**src/rtl/alu_exec_stage.sv**
```systemverilog
// alu_exec_stage: single-issue ALU execute stage with a registered result.
// Latency: 1 cycle for AND/OR/XOR/NOR/ADD/SUB/SLT. MUL is a shift-add that takes WIDTH cycles.
// Backpressure: the result is held while out_ready=0. in_ready is 1 in IDLE, 0 during MUL,
//   and follows out_ready while a result is held.
// Ports:
//   clk, rst (asynchronous, active-high)
//   in_valid/in_ready, op[2:0], x, y   - operation handshake and operands
//   out_valid/out_ready, s             - result handshake and registered result
//   busy                               - a multi-cycle MUL is in progress
module alu_exec_stage #(
  parameter int WIDTH = 32
) (
  input  logic             clk,
  input  logic             rst,
  input  logic             in_valid,
  output logic             in_ready,
  input  logic [2:0]       op,
  input  logic [WIDTH-1:0] x,
  input  logic [WIDTH-1:0] y,
  output logic             out_valid,
  input  logic             out_ready,
  output logic [WIDTH-1:0] s,
  output logic             busy
);

  localparam int CW = (WIDTH > 1) ? $clog2(WIDTH) : 1;
  localparam logic [CW-1:0] LAST_ITER = CW'(WIDTH - 1);

  localparam logic [2:0] OP_AND = 3'b000;
  localparam logic [2:0] OP_OR  = 3'b001;
  localparam logic [2:0] OP_XOR = 3'b010;
  localparam logic [2:0] OP_NOR = 3'b011;
  localparam logic [2:0] OP_ADD = 3'b100;
  localparam logic [2:0] OP_SUB = 3'b101;
  localparam logic [2:0] OP_SLT = 3'b110;
  localparam logic [2:0] OP_MUL = 3'b111;

  typedef enum logic [1:0] {
    ST_IDLE = 2'd0,
    ST_MUL  = 2'd1,
    ST_HOLD = 2'd2
  } state_t;

  state_t           state_q, state_d;
  logic [WIDTH-1:0] s_q, s_d;
  logic [WIDTH-1:0] mcand_q, mcand_d;   // multiplicand, shifted left each iteration
  logic [WIDTH-1:0] mplier_q, mplier_d; // multiplier, shifted right each iteration
  logic [WIDTH-1:0] acc_q, acc_d;       // running partial product
  logic [CW-1:0]    cnt_q, cnt_d;

  logic             accept;
  logic [WIDTH-1:0] partial;

  // Single-cycle operations. MUL never reaches this path.
  function automatic logic [WIDTH-1:0] alu_f(input logic [2:0] f_op,
                                             input logic [WIDTH-1:0] a,
                                             input logic [WIDTH-1:0] b);
    logic [WIDTH-1:0] r;
    r = '0;
    case (f_op)
      OP_AND:  r = a & b;
      OP_OR:   r = a | b;
      OP_XOR:  r = a ^ b;
      OP_NOR:  r = ~(a | b);
      OP_ADD:  r = a + b;
      OP_SUB:  r = a - b;
      OP_SLT:  r = {{(WIDTH-1){1'b0}}, ($signed(a) < $signed(b))};
      default: r = '0;
    endcase
    return r;
  endfunction

  // Partial product including this iteration's multiplier bit.
  assign partial = mplier_q[0] ? (acc_q + mcand_q) : acc_q;

  always_comb begin
    state_d  = state_q;
    s_d      = s_q;
    mcand_d  = mcand_q;
    mplier_d = mplier_q;
    acc_d    = acc_q;
    cnt_d    = cnt_q;
    in_ready = 1'b0;

    case (state_q)
      ST_IDLE: in_ready = 1'b1;
      ST_MUL:  in_ready = 1'b0;
      ST_HOLD: in_ready = out_ready;
      default: in_ready = 1'b0;
    endcase

    accept = in_valid && in_ready;

    case (state_q)
      ST_MUL: begin
        acc_d    = partial;
        mcand_d  = mcand_q << 1;
        mplier_d = mplier_q >> 1;
        cnt_d    = cnt_q + CW'(1);
        if (cnt_q == LAST_ITER) begin
          s_d     = partial;
          cnt_d   = '0;
          state_d = ST_HOLD;
        end
      end
      ST_HOLD: begin
        // Held result is consumed on out_ready; with no new op, fall back to IDLE.
        if (out_ready && !in_valid) begin
          state_d = ST_IDLE;
        end
      end
      default: ;
    endcase

    // A new op can start from IDLE or from HOLD in the same edge the old result is consumed.
    if (accept) begin
      if (op == OP_MUL) begin
        state_d  = ST_MUL;
        mcand_d  = x;
        mplier_d = y;
        acc_d    = '0;
        cnt_d    = '0;
      end else begin
        state_d = ST_HOLD;
        s_d     = alu_f(op, x, y);
      end
    end
  end

  always_ff @(posedge clk or posedge rst) begin
    if (rst) begin
      state_q  <= ST_IDLE;
      s_q      <= '0;
      mcand_q  <= '0;
      mplier_q <= '0;
      acc_q    <= '0;
      cnt_q    <= '0;
    end else begin
      state_q  <= state_d;
      s_q      <= s_d;
      mcand_q  <= mcand_d;
      mplier_q <= mplier_d;
      acc_q    <= acc_d;
      cnt_q    <= cnt_d;
    end
  end

  assign s         = s_q;
  assign out_valid = (state_q == ST_HOLD);
  assign busy      = (state_q == ST_MUL);

endmodule

```
**config.mk**
```make
export PLATFORM = asap7
export DESIGN_NAME = alu_exec_stage
export DESIGN_NICKNAME = d
export VERILOG_FILES = /design/src/rtl/alu_exec_stage.sv
export SDC_FILE = /design/constraint.sdc
export NUM_CORES = 1
export LEC_CHECK = 0
export BUFFER_PORTS_ARGS = -buffer_cell BUFx2_ASAP7_75t_R
export CAP_MARGIN = 20
export CORE_MARGIN = 2
export CORE_UTILIZATION = 53
export CORNER = BC
export CTS_CLUSTER_SIZE = 20
export DETAILED_ROUTE_END_ITERATION = 6
export GPL_TIMING_DRIVEN = 0
export HOLD_SLACK_MARGIN = 12.0
export MAX_ROUTING_LAYER = M5
export PLACE_DENSITY = 0.81
export SKIP_CTS_REPAIR_TIMING = 1
export SLEW_MARGIN = 0
export SYNTH_ARGS = -nofsm -noshare
export SYNTH_HDL_FRONTEND = slang
export SYNTH_SLANG_ARGS = --single-unit
```
**constraint.sdc**
```tcl
# times in ps, capacitances in fF
create_clock -name clk -period 380 [get_ports clk]
set_input_delay 0 -clock clk [delete_from_list [all_inputs] [get_ports clk]]
set_output_delay 0 -clock clk [all_outputs]
set_load 1 [all_outputs]
```
==> out/metrics.csv <==
metric,value,unit
Post-Syn Instances,1769,
CP startpoint kind,register,
Final HPWL DP,4.91,mm
Crit path required time,430,ps
DRC viols,0,
number of CTS-inserted buffers,17,
WS Path Type,register to register,
Post-Syn Area,223,sq um
CTS Root Cell,BUFx4,
max-slew violation count,0,
CTS sink count,135,
Leak Pwr,161,nW
Initial Util,0.539,
share of the synthesized area in the top cell type,0.230,
slew margin rel.,0.560,
CTS tree,done,
Skew-Pair Late Insertion Delay,66,ps
M4 GRT Util,0.0272,
sequential power share,0.225,
clock buffer depth,2,
Ant. Diodes,0,
core region area,413,sq um
vias in the first global route,16200,
syn_area_per_cell,0.126,sq um
asr flop ratio synth,1.00,
P&R area growth vs syn,18.0,%
Iteration-0 DRC Markers,691,
largest net degree at the start of global routing,63,
CTS clock-pin slew for the worst setup and hold paths,13,ps
PortBufs,66,
Die Y,24.5,um
Clk pwr share,0.131,
MaxCap Viol Count,0,
chip width,24.5,um
Fin Setup TNS,0,ps
overall routed net length,6.46,mm
Post-synth top cells,"AO21x1 (175), INVx1 (172), AND2x2 (143)",
unrepaired setup endpoints after global routing,no,
yosys warns,1,
routability-driven placement congestion ratio,0.734,
fin crit period,345,ps
share of layout cells above drive strength 1,0.491,
Peak Freq,2.90,GHz
GRT overflow,0,
Global Route Usage Sum,0.156,
slew at the pin with the worst max-slew slack,141,ps
NetSw,1.76,mW
Routed wire per std cell,2.67,um
Via Count,20100,
Yosys cell types,52,
worst vdd ir,5630,uV
critical path endpoint category,register,
crit path max fanout,5,
top_reg_cell synth,DFFASRHQNx1,
Hold Path Class,input port to register,
Synth Register Bits,135,
busiest grt layer,M2,
DR vias/cell,8.29,
fin crit share,0.908,
Setup-failing EPs final,0,
pwr dens,16100,nW/um^2
M2 Usage GRT,0.274,
Sw Share,0.416,
Area contributors post-synth,"DFFASRHQNx1 (23%), XNOR2x2 (7.0%), AO21x1 (6.9%)",
final net count,2333,
status,completed,
"antenna viol nets, final",0,
final hold vios,0,
H-tree depth,4,
Total Power,4.24,mW
die footprint,600,sq um
floorplan row count,75,
drt first pass iters,6,
Logic pwr share,0.644,
most frequent cell after synthesis,AO21x1,
Top Ports,106,
Synth area leader,DFFASRHQNx1,
post-synthesis sequential area ratio,0.230,
first-pass GRT wire length,9.09,mm
M3 GRT Util,0.253,
skew final,5.46,ps
internal power,2.47,mW
Critical Path AT,395,ps
## area by class of cell
cell class | count | area, sq um
clock inverter | 12 | 1.09
timing repair buffer | 336 | 25.0
fill | 2061 | 150
multi-input combinational | 1305 | 152
buffer | 156 | 12.5
tap | 150 | 4.37
tie | 135 | 5.90
clock buffer | 20 | 3.85
sequential | 135 | 51.2
inverter | 172 | 7.55
## stage by stage
step	instances	setup WS (ps)	area [sq um]	hold slack [ps]	util
2_1_floorplan	1903	69.1	229	6.62	-
3_3_place_gp	2119	31.2	238	26.5	0.575
3_5_place_dp	2121	42.2	239	12.4	0.577
4_1_cts	2153	39.0	243	-53.9	0.589
5_1_grt	2421	25.3	263	12.6	0.636
6_report	2421	35.0	263	10.1	0.636
## layer usage
| metal | wire length (um) | vias up |
|---|---|---|
| M1 | - | 7112 |
| M2 | 1970 | 10700 |
| M5 | 216 | 0 |
| M7 | 0 | - |
| M3 | 3260 | 2016 |
| M4 | 1020 | 219 |
| M6 | 0 | 0 |
## state kept, by name, indices dropped and copies added (netlist names)
signal	cells
mplier_q	32
acc_q	32
s	32
mcand_q	32
cnt_q	5
state_q	2
## worst max-delay path: stages (launching register included)
cell         delay [ps]
DFFASRHQNx1          57
NOR2x1               17
FAx1                 24
MAJx2                28
OA221x2              28
OR4x1                29
AO21x1               23
OA21x2               25
OR3x1                26
AND3x1               16
OAI21x1              11
XOR2x1               21
AO222x2              23
## power by group through the flow
stage          clock [mW]  combinational [mW]  sequential [mW]
4_1_cts             0.551                2.46            0.952
5_1_grt             0.572                2.80            0.964
3_5_place_dp            0                2.45            0.963
6_report            0.554                2.73            0.954
2_1_floorplan           0                2.09            0.943
3_3_place_gp            0                2.43            0.965
## cells in the final DEF, fill, tap and decap left out, types with 7 or more instances in the layout
cell	n
BUFx2	460
AO21x1	175
INVx1	171
AND2x2	143
DFFASRHQNx1	135
TIEHIx1	135
AO32x1	109
XNOR2x2	97
MAJx2	84
NOR2x1	83
XOR2x2	79
OA21x2	59
AO221x1	54
NAND2x1	51
AND3x1	49
OR2x2	42
OAI21x1	42
OR3x1	31
OA211x2	31
AOI21x1	24
AO22x1	24
BUFx3	18
BUFx10	16
OR4x1	15
AND4x1	14
AO31x2	12
OA22x2	9
BUFx6f	8
OA31x2	8
AO211x2	8
XNOR2x1	8
AO222x2	7
## worst paths after layout
path | from | endpoint | slack, ps | cells after the start
max reg2reg | mcand_q[0] | s[24] | 35 | 12
min reg2reg | s[1] | s[1] | 44 | 1
max | mcand_q[0] | s[24] | 35 | 12
min | y[1] | s[1] | 10 | 7
min in group asynchronous | rst | mplier_q[4] | 12 | 7
max in group asynchronous | rst | s[28] | 216 | 9
## cells by family after synthesis
family | count (synthesis) | share of synthesized area
other cells | 1 | 0.000196
fa+ha+maj | 88 | 0.0531
xor+xnor | 187 | 0.135
compound gates | 587 | 0.312
buf+inv | 328 | 0.0898
flops | 135 | 0.230
simple gates | 443 | 0.179
No activity file was read; power rests on OpenSTA's default activity.
